==> src/rtl/uart_rx_fifo_if.sv <==
// UART receive FIFO port bundle.
// Receiver-side inputs and consumer-side handshake/status.
interface uart_rx_fifo_if #(
  parameter int ADDR_W = 4
);
  logic [7:0]      i_data;
  logic            i_done;
  logic            i_rd_en;
  logic            i_clr_ovf;
  logic [7:0]      o_data;
  logic            o_valid;
  logic            o_full;
  logic [ADDR_W:0] o_count;
  logic            o_overflow;

  modport master (
    output i_data,
    output i_done,
    output i_rd_en,
    output i_clr_ovf,
    input  o_data,
    input  o_valid,
    input  o_full,
    input  o_count,
    input  o_overflow
  );

  modport slave (
    input  i_data,
    input  i_done,
    input  i_rd_en,
    input  i_clr_ovf,
    output o_data,
    output o_valid,
    output o_full,
    output o_count,
    output o_overflow
  );
endinterface

==> src/rtl/uart_rx_fifo.sv <==
// FWFT byte FIFO fed by the UART receiver's done rising edge.
// Sticky overflow, count-based full/empty.
module uart_rx_fifo #(
  parameter int ADDR_W = 4
) (
  input logic           clk,
  input logic           rst,
  uart_rx_fifo_if.slave bus
);
  localparam int DEPTH = 1 << ADDR_W;
  localparam logic [ADDR_W:0] FULL_CNT = (ADDR_W+1)'(DEPTH);

  logic [7:0]        mem [DEPTH];
  logic [ADDR_W-1:0] wr_ptr;
  logic [ADDR_W-1:0] rd_ptr;
  logic [ADDR_W:0]   count;
  logic              done_q;
  logic              overflow;
  logic              capture;
  logic              pop;
  logic              wr;
  logic              full;
  logic              valid;

  assign full    = (count == FULL_CNT);
  assign valid   = (count != '0);
  assign capture = bus.i_done & ~done_q;
  assign pop     = bus.i_rd_en & valid;
  // A pop frees a slot in the same cycle, so a full FIFO still accepts.
  assign wr      = capture & (~full | pop);

  always_ff @(posedge clk) begin
    if (rst) begin
      done_q   <= 1'b1;
      wr_ptr   <= '0;
      rd_ptr   <= '0;
      count    <= '0;
      overflow <= 1'b0;
    end else begin
      done_q <= bus.i_done;
      if (wr)
        wr_ptr <= wr_ptr + 1'b1;
      if (pop)
        rd_ptr <= rd_ptr + 1'b1;
      unique case (1'b1)
        (wr & ~pop): count <= count + 1'b1;
        (pop & ~wr): count <= count - 1'b1;
        default:     count <= count;
      endcase
      if (capture & ~wr)
        overflow <= 1'b1;
      else if (bus.i_clr_ovf)
        overflow <= 1'b0;
    end
  end

  always_ff @(posedge clk) begin
    if (wr & ~rst)
      mem[wr_ptr] <= bus.i_data;
  end

  assign bus.o_data     = mem[rd_ptr];
  assign bus.o_valid    = valid;
  assign bus.o_full     = full;
  assign bus.o_count    = count;
  assign bus.o_overflow = overflow;
endmodule

==> src/flat_wrapper.sv <==
// flat-port wrapper written by rule: the top's interface ports become plain ports
module uart_rx_fifo_flat 
#(
  parameter int ADDR_W = 4
)
  (clk, rst, bus_i_data, bus_i_done, bus_i_rd_en, bus_i_clr_ovf, bus_o_data, bus_o_valid, bus_o_full, bus_o_count, bus_o_overflow);
  uart_rx_fifo_if #(.ADDR_W(ADDR_W)) bus_i ();
  input logic clk;
  input logic rst;
  input wire logic [$bits(bus_i.i_data)-1:0] bus_i_data;
  input wire logic [$bits(bus_i.i_done)-1:0] bus_i_done;
  input wire logic [$bits(bus_i.i_rd_en)-1:0] bus_i_rd_en;
  input wire logic [$bits(bus_i.i_clr_ovf)-1:0] bus_i_clr_ovf;
  output wire logic [$bits(bus_i.o_data)-1:0] bus_o_data;
  output wire logic [$bits(bus_i.o_valid)-1:0] bus_o_valid;
  output wire logic [$bits(bus_i.o_full)-1:0] bus_o_full;
  output wire logic [$bits(bus_i.o_count)-1:0] bus_o_count;
  output wire logic [$bits(bus_i.o_overflow)-1:0] bus_o_overflow;
  assign bus_i.i_data = bus_i_data;
  assign bus_i.i_done = bus_i_done;
  assign bus_i.i_rd_en = bus_i_rd_en;
  assign bus_i.i_clr_ovf = bus_i_clr_ovf;
  assign bus_o_data = bus_i.o_data;
  assign bus_o_valid = bus_i.o_valid;
  assign bus_o_full = bus_i.o_full;
  assign bus_o_count = bus_i.o_count;
  assign bus_o_overflow = bus_i.o_overflow;
  uart_rx_fifo #(.ADDR_W(ADDR_W)) u_core (.clk(clk), .rst(rst), .bus(bus_i));
endmodule
==> config.mk <==
export PLATFORM = asap7
export DESIGN_NAME = uart_rx_fifo_flat
export DESIGN_NICKNAME = d
export VERILOG_FILES = /design/src/rtl/uart_rx_fifo_if.sv /design/src/rtl/uart_rx_fifo.sv /design/src/flat_wrapper.sv
export SDC_FILE = /design/constraint.sdc
export NUM_CORES = 1
export LEC_CHECK = 0
export ABC_CLOCK_PERIOD_IN_PS = 705
export BUFFER_PORTS_ARGS = -buffer_cell BUFx2_ASAP7_75t_R
export CORE_ASPECT_RATIO = 0.9
export CORE_MARGIN = 2
export CORE_UTILIZATION = 37
export CORNER = TC
export DETAILED_ROUTE_END_ITERATION = 6
export SYNTH_ARGS = -nofsm -noshare
export SYNTH_HDL_FRONTEND = slang
export SYNTH_SLANG_ARGS = --single-unit
==> constraint.sdc <==
# times in ps, capacitances in fF
create_clock -name clk -period 705 [get_ports clk]
set_input_delay 35.25 -clock clk [delete_from_list [all_inputs] [get_ports clk]]
set_output_delay 35.25 -clock clk [all_outputs]
set_load 0.5 [all_outputs]
* Yosys cells after proc, flatten, opt, wreduce, memory -nomap -nowiden
Memory sizes are Yosys's and may differ from the RTL's. A register that Yosys moved wholly into a read port is not among the register bits.
Cells that the tools add are included.
Widths: inputs -> output; s select.
** Storage, ports and cells
- Register bits after elaboration :: 15
- Output and inout port bits :: 16
- Memory bits (writable) :: 128
- Memories kept :: 1
** Memories
- u_core.mem :: words 16, width 8, read ports 1, clocked after memory_dff 1, write ports 1, line uart_rx_fifo.sv:13 : logic [7:0] mem [DEPTH];
** Operators by class
- Add/subtract/negate cells :: 4
- Equality and inequality tests :: 1
- Bitwise operators :: 13
- Reduce and logical (&&, ||, !) cells :: 3
- Muxes and demuxes :: 7
** Operator list (number)
- $pmux 5 s2 :: 1
- $add 4x1->4 const B :: 2
- $mux 4 :: 2
- $and 1x1->1 :: 7
- $add 5x1->5 const B :: 1
- $eq 5x5->1 const B :: 1
- $not 1->1 :: 5
- $reduce_bool 5->1 :: 1
- $sub 5x1->5 const B :: 1
- $mux 1 :: 4
- $reduce_bool 2->1 :: 2
- $or 1x1->1 :: 1

* Depth between registers and ports, before layout
Gate-level depths: netlist of run 1.
- Depth after elaboration :: 7
- Depth in mapped cells :: 10
- Mapped depth without buffers :: 9

* Worst setup path after synthesis of run 1
Ideal clock, no wire load.
- Kind :: reg-to-reg
- Start point :: register u_core.count[3] (netlist: u_core.bus.o_count[3])
- End point :: register u_core.count[3] (netlist: u_core.bus.o_count[3])
- Arrival :: 354.1 ps
- Cell stages (with the launch flop) :: 11
- Path buffers :: 1
- Period minus slack after synthesis :: 369.0 ps
- Slack :: 336.0 ps
- Required time :: 690.1 ps
- Cells stage by stage :: DFFHQNx1 > AND4x2 > BUFx6f > AOI211x1 > FAx1 > INVx1 > FAx1 > NOR2x1 > AO32x1 > XNOR2x1 > AND2x4
** Between the ends
- Longest elaborated chain between the ends :: 7
** RTL lines
- from (decl) :: line uart_rx_fifo.sv:16 : logic [ADDR_W:0] count;
- from (signal assigned) :: line uart_rx_fifo.sv:46 : (wr & ~pop): count <= count + 1'b1;
- from (signal assigned) :: line uart_rx_fifo.sv:47 : (pop & ~wr): count <= count - 1'b1;
- from (signal assigned) :: line uart_rx_fifo.sv:48 : default: count <= count;
- $reduce_bool 5->1 / $eq 5x5->1 (equally long branches) :: line uart_rx_fifo.sv:26, uart_rx_fifo.sv:25
- $and 1x1->1 / $not 1->1 (equally long branches) :: line uart_rx_fifo.sv:28, uart_rx_fifo.sv:30
- $or 1x1->1 :: line uart_rx_fifo.sv:30 : assign wr = capture & (~full | pop);
- $and 1x1->1 :: line uart_rx_fifo.sv:30
- $not 1->1 :: line uart_rx_fifo.sv:47
- $and 1x1->1 :: line uart_rx_fifo.sv:47
- $pmux 5 s2 / $reduce_bool 2->1 (equally long branches)
Parallel ways exist; a longest one is shown, timed or not.
A chain may end at the register's enable or synchronous reset.

==> metrics.md, run 1 <==
| Metric | Value |
|---|---|
| Outcome | `complete, no violations` |
| Crit end category | `output pin` |
| First-pass GRT wire length | `3.14 mm` |
| Setup_tns | `0 ps` |
| Pwr dens | `7340 nW/µm²` |
| Vias in the first global route | `5,855` |
| Synth cell types | `33` |
| Via density per instance | `7.18` |
| CTS tree | `done` |
| # rows | `57` |
| Post-detailed-route wirelength per cell | `2.16 µm` |
| Crit share post-route | `0.779` |
| Share of cells above drive strength 1 | `0.242` |
| Final layout net count | `827` |
| Top post-synthesis cells by count | `DFFHQNx1 (147), AO21x1 (132), NOR2x1 (110), NAND2x1 (89), INVx1 (77)` |
| Synth Register Bits | `147` |
| Clk buf depth | `2` |
| Die area | `426 µm²` |
| Clk sinks | `147` |
| Post-Synthesis Cells | `817` |
| Sequential cell area fraction in the yosys report | `0.419` |
| Drt drc | `0` |
| DRT Wirelength | `2.03 mm` |
| Final setup fails | `0` |
| Yosys Warn Count | `1` |
| Hold Path Class | `in -> reg` |
| Req. time, crit path | `670 ps` |
| Syn_nets | `832` |
| Initial DRT Pass Iterations | `4` |
| Post-cts resize count | `0` |
| Routed vias | `6,739` |
| Fillers | `1,306` |
| Design Area, Final | `111 µm²` |
| Syn avg cell area | `0.125 µm²` |
| Most common cell in the netlist | `DFFHQNx1` |
| Routability Congestion | `0.553` |
| ANT cells | `0` |
| Synth Cell Area | `102 µm²` |
| Die Ht | `19.8 µm` |
| TritonCTS buffer count | `17` |
| Iter 0 DRT Violations | `127` |
| Post-CTS Setup Repair Bufs | `0` |
| Number of max-cap violations | `0` |
| Top Ports | `29` |
| Largest net degree at the start of global routing | `64` |
| Placed cell area | `102 µm²` |
| Synth Flop Type | `DFFHQNx1` |
| Top cells by area, synth | `DFFHQNx1 (42%), AO21x1 (11%), NOR2x1 (9.4%), NAND2x1 (7.6%), OA211x2 (6.8%)` |
| Syn-to-layout area delta | `8.51%` |
| Actual slew at the worst max-slew pin | `246 ps` |
| Crit path max fanout | `49` |
| Fin worst setup slack | `156 ps` |
| H-tree depth | `4` |
| Fmax achieved | `1820 MHz` |
| Leak | `103 nW` |
| Width of the chip | `21.5 µm` |
| Final antenna-violating net count | `0` |
| Area share of the largest cell type after synthesis | `0.419` |
| CTS root buffer | `BUFx4` |
| Worst Path Arrival | `514 ps` |
| Hold WS | `2.24 ps` |
| Worst VDD drop | `0.00208 V` |
| Clk pin slew, worst setup/hold paths | `19 ps` |
| Worst-skew pair later-pin latency | `85 ps` |
| Tmin final | `549 ps` |
| Area leader, netlist | `DFFHQNx1` |
| GRT Resource Usage Total | `0.0581` |
| Setup Skew | `6.31 ps` |
| RSZ-0062 raised after global routing | `no` |
| Startpoint types | `register` |
| Ys async rst share | `0` |
| Core Util, Final | `0.414` |
| HPWL Detailed | `1.29 mm` |
| Initial Utilization | `0.382` |
| Relative slew slack | `0.231` |
| Port Buffers | `28` |
| Core area | `268 µm²` |
| Final Hold Viols | `0` |
| Grt ovf | `0` |
| Place WS | `245 ps` |
| CP Class | `reg -> out` |
| Max Slew Vio Count | `0` |
registers in the layout, indices dropped and copies added (netlist names), named ones only:
signal and cells:
u_core.bus.o_count 5, u_core.done_q 1, u_core.bus.o_overflow 1, u_core.mem 128, u_core.wr_ptr 4, u_core.rd_ptr 4
report_power, final:
part | internal, mW | total [mW] | switching (mW)
Combinational | 0.118 | 0.218 | 0.101
Clock | 0.173 | 0.291 | 0.118
Sequential | 0.277 | 0.307 | 0.0298
Total | 0.567 | 0.816 | 0.248
final cells by class:
cell class / instances / area [µm²] / share of cell area
sequential: 147 / 42.9 / 0.386
clock inverter: 10 / 2.89 / 0.0260
clock buffer: 22 / 5.32 / 0.0479
tap: 114 / 3.32 / 0.0299
multi-input combinational: 526 / 50.1 / 0.451
timing repair buffer: 43 / 3.22 / 0.0290
inverter: 77 / 3.37 / 0.0303
logic make-up (layout without fill, tap and decap cells):
logic type	after synthesis	in the layout	synth area share
xor+xnor	5	5	0.00812
buf+inv	144	152	0.0921
flops	147	147	0.419
fa+ha+maj	2	2	0.00399
compound gates	236	236	0.228
simple gates	283	283	0.249
placed cells by master, fill, tap and decap left out, types with 8 or more instances in the layout:
| cell type | count |
|---|---|
| BUFx2 | 41 |
| OAI21x1 | 8 |
| BUFx10 | 17 |
| AO21x1 | 132 |
| NOR2x1 | 110 |
| AND3x1 | 18 |
| DFFHQNx1 | 146 |
| AND4x1 | 9 |
| INVx1 | 77 |
| OR3x1 | 22 |
| OA211x2 | 60 |
| NAND2x1 | 89 |
| OR2x2 | 12 |
| AND2x2 | 10 |
| OA21x2 | 32 |
worst max-delay path, stage by stage (launching register included):
cell,delay [ps]
DFFHQNx1,50
BUFx3,64
INVx1,126
OA211x2,88
OR3x1,31
AND3x1,18
AO21x1,24
BUFx2,21
worst paths after layout:
path              slack [ps]             startpoint               endpoint  depth (start not counted)
setup reg to reg         309  u_core.bus.o_count[3]  u_core.bus.o_count[3]                          9
setup / recovery         156               register          bus_o_data[4]                          7
hold / removal             2          bus_i_data[6]       u_core.mem[5][6]                          2
hold reg to reg           65       u_core.rd_ptr[2]               register                          2
per-stage QoR:
stage | power (mW) | instances
floorplan | 0.501 | 817
CTS | 0.820 | 939
global placement | 0.533 | 894
global route | 0.838 | 939
finish | 0.816 | 939
detailed placement | 0.533 | 894
layer usage:
layer	routed length, µm	part of all wire	GRT usage	vias to the layer above
M7	0	0	0	-
M2	950	0.47	0.148	3771
M4	124	0.061	0.0164	36
M5	40	0.020	0.0130	0
M1	-	-	-	2679
M6	0	0	0	0
M3	914	0.45	0.107	253
repair_timing:
| item | 4_1_cts | 5_1_grt |
|---|---|---|
| hold buffers | 13 | 0 |
| setup endpoints to repair | 0 | 0 |
| endpoints found under the hold margin | 80 | 0 |
No activity file was read; power rests on OpenSTA's default activity.
==> inputs of run 2 (changes only) <==
Settings changed: ABC_CLOCK_PERIOD_IN_PS 705 to 520.
Clock period 705 ps to 520 ps, I/O delays scaled along.
==> run 2 against run 1 <==
Compared with the run above:
- cell area fell by 2.4%
- core utilization decreased by 1.0 points
- combinational power grew 41%
- largest power group unchanged
- power rose by 25%
- critical path type unchanged
- sequential power up 33%
- critical endpoint is now bus_o_data[0]
- hold slack improved by 3.4 ps
==> metrics.md, run 2 (synthesized netlist as in run 1, its figures left out) <==
| Metric | Value |
|---|---|
| Die Ht | `19.8 µm (unchanged)` |
| Fin worst setup slack | `62.2 ps (-93.9 ps)` |
| Width of the chip | `21.5 µm (unchanged)` |
| Final Hold Viols | `0 (unchanged)` |
| Routability Congestion | `0.535 (-3.4%)` |
| Req. time, crit path | `494 ps (-176 ps)` |
| First-pass GRT wire length | `3.07 mm (-2.2%)` |
| Commonest non-fill, non-tap cell in the layout | `DFFHQNx1` |
| FF-to-FF Start | `u_core.bus.o_count[3]` |
| Comb power frac | `0.301 (+0.033)` |
| Reg2Reg Capture Point | `u_core.bus.o_count[3]` |
| Max reg flops | `128 (unchanged)` |
| Placed Instances | `898 (+0.45%)` |
| Worst-skew pair later-pin latency | `85 ps (about the same)` |
| Crit share post-route | `0.880` |
| Clk buf depth | `2 (unchanged)` |
| Core area | `268 µm² (unchanged)` |
| Routed vias | `6,602 (-2.0%)` |
| Port Buffers | `28 (unchanged)` |
| Fmax achieved | `2180 MHz` |
| Worst Path Buf+Inv | `2 (-1)` |
| Reg with most FFs | `u_core.mem` |
| Pwr dens | `9420 nW/µm² (+28%)` |
| DRT Wirelength | `1.96 mm (-3.4%)` |
| Die area | `426 µm² (unchanged)` |
| Crit end category | `output pin` |
| Slowest CP cell | `DFFHQNx3` |
| Switch Pwr | `0.305 mW (+23%)` |
| Top Ports | `29 (unchanged)` |
| Post-detailed-route wirelength per cell | `2.07 µm (-4.1%)` |
| Cts hold-fix bufs | `15 (+2)` |
| Grt ovf | `0 (unchanged)` |
| Largest delay share family, worst path | `flip-flops` |
| Leak | `101 nW (-1.8%)` |
| R2R cell count | `9 (unchanged)` |
| Outcome | `complete, no violations` |
| Fillers | `1,338 (+2.5%)` |
| Clk sinks | `147 (unchanged)` |
| Post-CTS Setup Repair Bufs | `0 (unchanged)` |
| GRT Resource Usage Total | `0.0572 (-0.000923)` |
| R2R Setup Slk | `127 ps (-182 ps)` |
| CTS root buffer | `BUFx4` |
| Crit-path cells | `BUFx3, NAND2x1, OA211x2, OR3x1, AND3x1, AO21x1, BUFx2` |
| RSZ-0062 raised after global routing | `no` |
| Syn-to-layout area delta | `5.88%` |
| CP Class | `reg -> out` |
| Core Util, Final | `0.404 (-0.0100)` |
| Tot Pwr | `1.02 mW (+25%)` |
| Initial DRT Pass Iterations | `4 (unchanged)` |
| Max Slew Vio Count | `0 (unchanged)` |
| Setup Skew | `5.35 ps (-0.963 ps)` |
| Number of max-cap violations | `0 (unchanged)` |
| # rows | `57 (unchanged)` |
| Internal Power | `0.716 mW (+26%)` |
| Initial Utilization | `0.382 (unchanged)` |
| Slowest stage delay, CP | `112 ps (-15 ps)` |
| Hold WS | `5.66 ps (+3.42 ps)` |
| Setup_tns | `0 ps (unchanged)` |
| Sw frac | `0.299 (-0.00554)` |
| Final antenna-violating net count | `0 (unchanged)` |
| Critical path endpoint | `bus_o_data[0]` |
| Drt drc | `0 (unchanged)` |
| Critical path depth | `7 (unchanged)` |
| Seq pwr share | `0.399 (+0.023)` |
| Clk pwr share | `0.300 (-0.057)` |
| Hold Path Class | `in -> reg` |
| Design Area, Final | `108 µm² (-2.4%)` |
| TritonCTS buffer count | `17 (unchanged)` |
| Iter 0 DRT Violations | `145 (+14%)` |
| HPWL Detailed | `1.24 mm (-3.9%)` |
| ANT cells | `0 (unchanged)` |
| Worst Path Arrival | `432 ps (-82 ps)` |
| Startpoint types | `register` |
| Crit path max fanout | `34 (-31%)` |
| Tmin final | `458 ps` |
| Relative slew slack | `0.467 (+0.236)` |
| Post-cts resize count | `0 (unchanged)` |
| Worst VDD drop | `0.00276 V (+33%)` |
| Final setup fails | `0 (unchanged)` |
| Share of cells above drive strength 1 | `0.249 (+0.00637)` |
| Actual slew at the worst max-slew pin | `171 ps (-75.4 ps)` |
| Largest net degree at the start of global routing | `49 (-23%)` |
| Post-route insts no fill | `946 (+0.75%)` |
| CTS tree | `done` |
| Clk pin slew, worst setup/hold paths | `15 ps (-4 ps)` |
| Vias in the first global route | `5,912 (+0.97%)` |
| Final layout net count | `834 (+0.85%)` |
| H-tree depth | `4 (unchanged)` |
| Place WS | `122 ps (-123 ps)` |
| Via density per instance | `6.98 (-2.8%)` |
| Commonest cells after routing, fill and taps aside | `DFFHQNx1 (146), AO21x1 (132), NOR2x1 (110), NAND2x1 (89), INVx1 (77)` |
| Placed cell area | `102 µm² (+0.34%)` |
## run 2: cell types whose count changed in the layout (fill, tap and decap cells not counted), sizes merged
cell	before	now
BUF	65	79
CKINVDC	8	0
INV	79	80
## run 2: final cells by class
class / count / area, µm² / share of cell area
flip-flops and latches: 147 / 42.9 / 0.396
multi-input cells: 526 / 50.1 / 0.462
clock inverters: 3 / 0.219 / 0.00202
clock buffers: 29 / 4.72 / 0.0436
inverters: 77 / 3.37 / 0.0311
repair buffers: 50 / 3.79 / 0.0350
well taps: 114 / 3.32 / 0.0307
## run 2: worst min-delay path, cell delays in order
cell,delay (ps)
BUFx2,15
BUFx2,33
AO21x1,30
## run 2: routing by layer
metal / share of wire / wire, µm / up-vias / global-route usage
M1: - / - / 2692 / -
M2: 0.47 / 922 / 3621 / 0.141
M3: 0.45 / 886 / 246 / 0.107
M4: 0.057 / 112 / 43 / 0.0174
M5: 0.020 / 39 / 0 / 0.0139
M6: 0 / 0 / 0 / 0
M7: 0 / 0 / - / 0
## run 2: worst min path at each step
stage,end,slack (ps),from,cells after the start
6_report,u_core.mem[2][2],6,bus_i_data[2],3
5_1_grt,u_core.mem[3][2],3,bus_i_data[2],3
4_1_cts,u_core.done_q,2,rst,4
3_5_place_dp,u_core.bus.o_overflow,56,bus_i_clr_ovf,3
3_3_place_gp,u_core.bus.o_overflow,56,bus_i_clr_ovf,3
2_1_floorplan,u_core.mem[3][5],34,bus_i_data[5],1
## run 2: power by group through the flow
stage	Clock, mW	Combinational (mW)	Sequential [mW]
after floorplan	0	0.276	0.403
final	0.306	0.308	0.408
after CTS	0.310	0.311	0.408
after detailed placement	0	0.308	0.418
after global routing	0.321	0.326	0.409
after global placement	0	0.308	0.418
==> inputs of run 3 (changes only) <==
Settings changed: CORE_UTILIZATION 37 to 35.
==> run 3 against run 2 <==
Compared with the run above:
- routed wire length rose by 0.51%
- critical endpoint is now bus_o_data[2]
- critical path type unchanged
- cell area rose by 2.4%
- clock skew rose by 0.18 ps
- core utilization fell by 1.5 points
- register-to-register slack got worse by 3 ps
- sequential share of layout area fell by 0.91 points
- first-iteration DRC count fell by 24%
- worst setup slack got worse by 11 ps
==> metrics.md, run 3 (synthesized netlist as in run 1, its figures left out) <==
| Metric | Value |
|---|---|
| Outcome | `complete, no violations` |
| Pwr dens | `9770 nW/µm² (+3.7%)` |
| Initial DRT Pass Iterations | `4 (unchanged)` |
| Grt ovf | `0 (unchanged)` |
| Final Hold Viols | `0 (unchanged)` |
| WL M2 | `912 µm (-1.1%)` |
| Post-cts resize count | `0 (unchanged)` |
| Initial Utilization | `0.359 (-0.0229)` |
| Number of max-cap violations | `0 (unchanged)` |
| Hold Path Stages | `3 (unchanged)` |
| Crit end category | `output pin` |
| R2R cell count | `9 (unchanged)` |
| Routability Congestion | `0.560 (+4.7%)` |
| Setup_tns | `0 ps (unchanged)` |
| Tmin final | `469 ps (+11.4 ps)` |
| Worst Path Arrival | `443 ps (+11 ps)` |
| Startpoint types | `register` |
| Reg with most FFs | `u_core.mem` |
| Crit path max fanout | `105 (+210%)` |
| Crit share post-route | `0.902 (+0.0219)` |
| ANT cells | `0 (unchanged)` |
| Syn-to-layout area delta | `8.37%` |
| Relative slew slack | `0.345 (-0.121)` |
| # rows | `59 (+3.5%)` |
| Placed cell area | `102 µm² (+0.17%)` |
| First-pass GRT wire length | `3.06 mm (-0.42%)` |
| Clk buf depth | `2 (unchanged)` |
| M3 Use GR | `0.103 (-0.00415)` |
| RSZ-0062 raised after global routing | `no` |
| Drt drc | `0 (unchanged)` |
| Die Ht | `20.2 µm (+2.2%)` |
| Req. time, crit path | `494 ps (about the same)` |
| Final setup fails | `0 (unchanged)` |
| M3 WL post-DR | `905 µm (+2.1%)` |
| Routed vias | `6,625 (+0.35%)` |
| Actual slew at the worst max-slew pin | `209 ps (+38.8 ps)` |
| Width of the chip | `22.0 µm (+2.3%)` |
| Tot Pwr | `1.08 mW (+6.2%)` |
| TritonCTS buffer count | `17 (unchanged)` |
| CTS tree | `done` |
| Max reg flops | `128 (unchanged)` |
| Commonest non-fill, non-tap cell in the layout | `DFFHQNx1` |
| Vias in the first global route | `5,869 (-0.73%)` |
| Worst VDD drop | `0.00224 V (-19%)` |
| H-tree depth | `4 (unchanged)` |
| Fmax achieved | `2130 MHz (-2.4%)` |
| GRT Resource Usage Total | `0.0542 (-0.00302)` |
| Setup Skew | `5.54 ps (+0.185 ps)` |
| Clk sinks | `147 (unchanged)` |
| Fin worst setup slack | `50.8 ps (-11.4 ps)` |
| Place WS | `121 ps (-0.771 ps)` |
| Busiest grt layer | `M2` |
| HPWL Detailed | `1.22 mm (-1.1%)` |
| Hold Path Class | `in -> reg` |
| DRT Wirelength | `1.97 mm (+0.51%)` |
| Max Slew Vio Count | `0 (unchanged)` |
| Core area | `286 µm² (+6.4%)` |
| Via density per instance | `6.98 (about the same)` |
| Final layout net count | `833 (-0.12%)` |
| Post-detailed-route wirelength per cell | `2.08 µm (+0.19%)` |
| Design Area, Final | `111 µm² (+2.4%)` |
| GR Layer Usage M2 | `0.133 (-0.00767)` |
| Largest net degree at the start of global routing | `106 (+120%)` |
| M4 usage | `0.0135 (-0.00385)` |
| Wire length on M4 | `109 µm (-2.7%)` |
| Die area | `446 µm² (+4.6%)` |
| Commonest cells after routing, fill and taps aside | `DFFHQNx1 (146), AO21x1 (132), NOR2x1 (110), NAND2x1 (89), INVx1 (77)` |
| Top Ports | `29 (unchanged)` |
| Leak | `104 nW (+2.2%)` |
| Share of cells above drive strength 1 | `0.248 (-0.000904)` |
| Iter 0 DRT Violations | `110 (-24%)` |
| CP Class | `reg -> out` |
| CTS root buffer | `BUFx4` |
| Clk pin slew, worst setup/hold paths | `17 ps (+2 ps)` |
| Port Buffers | `28 (unchanged)` |
| Worst-skew pair later-pin latency | `86 ps (about the same)` |
| Final antenna-violating net count | `0 (unchanged)` |
| Hold WS | `2.86 ps (-2.79 ps)` |
-- run 3: cell count changes in the layout (fill, tap and decap cells not counted), moves of 2 or more --
cell          delta
BUFx10           -2
BUFx2            -8
BUFx24           +3
BUFx4f           -2
CKINVDCx5p33     +3
CKINVDCx6p67     +3
INVx3            -3
INVx5            +2
INVx6            +3
-- run 3: metal layers --
layer	share of wire	up-vias
M7	0	-
M6	0	0
M5	0.022	0
M4	0.055	40
M3	0.46	223
M2	0.46	3671
M1	-	2691
-- run 3: worst paths after layout --
check	startpoint	to	slack, ps
setup reg to reg	u_core.bus.o_count[3]	u_core.bus.o_count[3]	124
setup / recovery	register	bus_o_data[2]	51
hold reg to reg	u_core.rd_ptr[2]	register	65
hold / removal	bus_i_data[1]	u_core.mem[1][1]	3
-- run 3: critical path: stages, from the launching register on --
cell and delay (ps):
DFFHQNx3 63, BUFx10 39, INVx1 59, OA211x2 59, AO21x1 23, AO21x1 26
AO21x1 25, BUFx2 20
-- run 3: repair_timing --
item                                   4_1_cts  5_1_grt
endpoints found under the hold margin      128        0
hold buffers                                15        0
setup buffers                                0        0
setup endpoints to repair                    0        0
-- run 3: per-stage QoR --
stage / util / std cells
finish: 0.389 / 949
global route: 0.389 / 949
CTS: 0.389 / 949
detailed placement: 0.359 / 902
global placement: 0.359 / 902
floorplan: - / 817
-- run 3: cell type report --
class                           count  area, µm²
Inverter                           77       3.37
Fill cell                        1370        175
Timing Repair Buffer               49       3.78
Clock inverter                     12       2.71
Tap cell                          118       3.44
Clock buffer                       20       4.68
Sequential cell                   147       42.9
Multi-Input combinational cell    526       50.1
-- run 3: power breakdown --
| group | switching (mW) | internal, mW | leakage (nW) |
|---|---|---|---|
| Clock | 0.163 | 0.209 | 9.06 |
| Sequential | 0.0202 | 0.375 | 31.7 |
| Combinational | 0.157 | 0.160 | 62.8 |
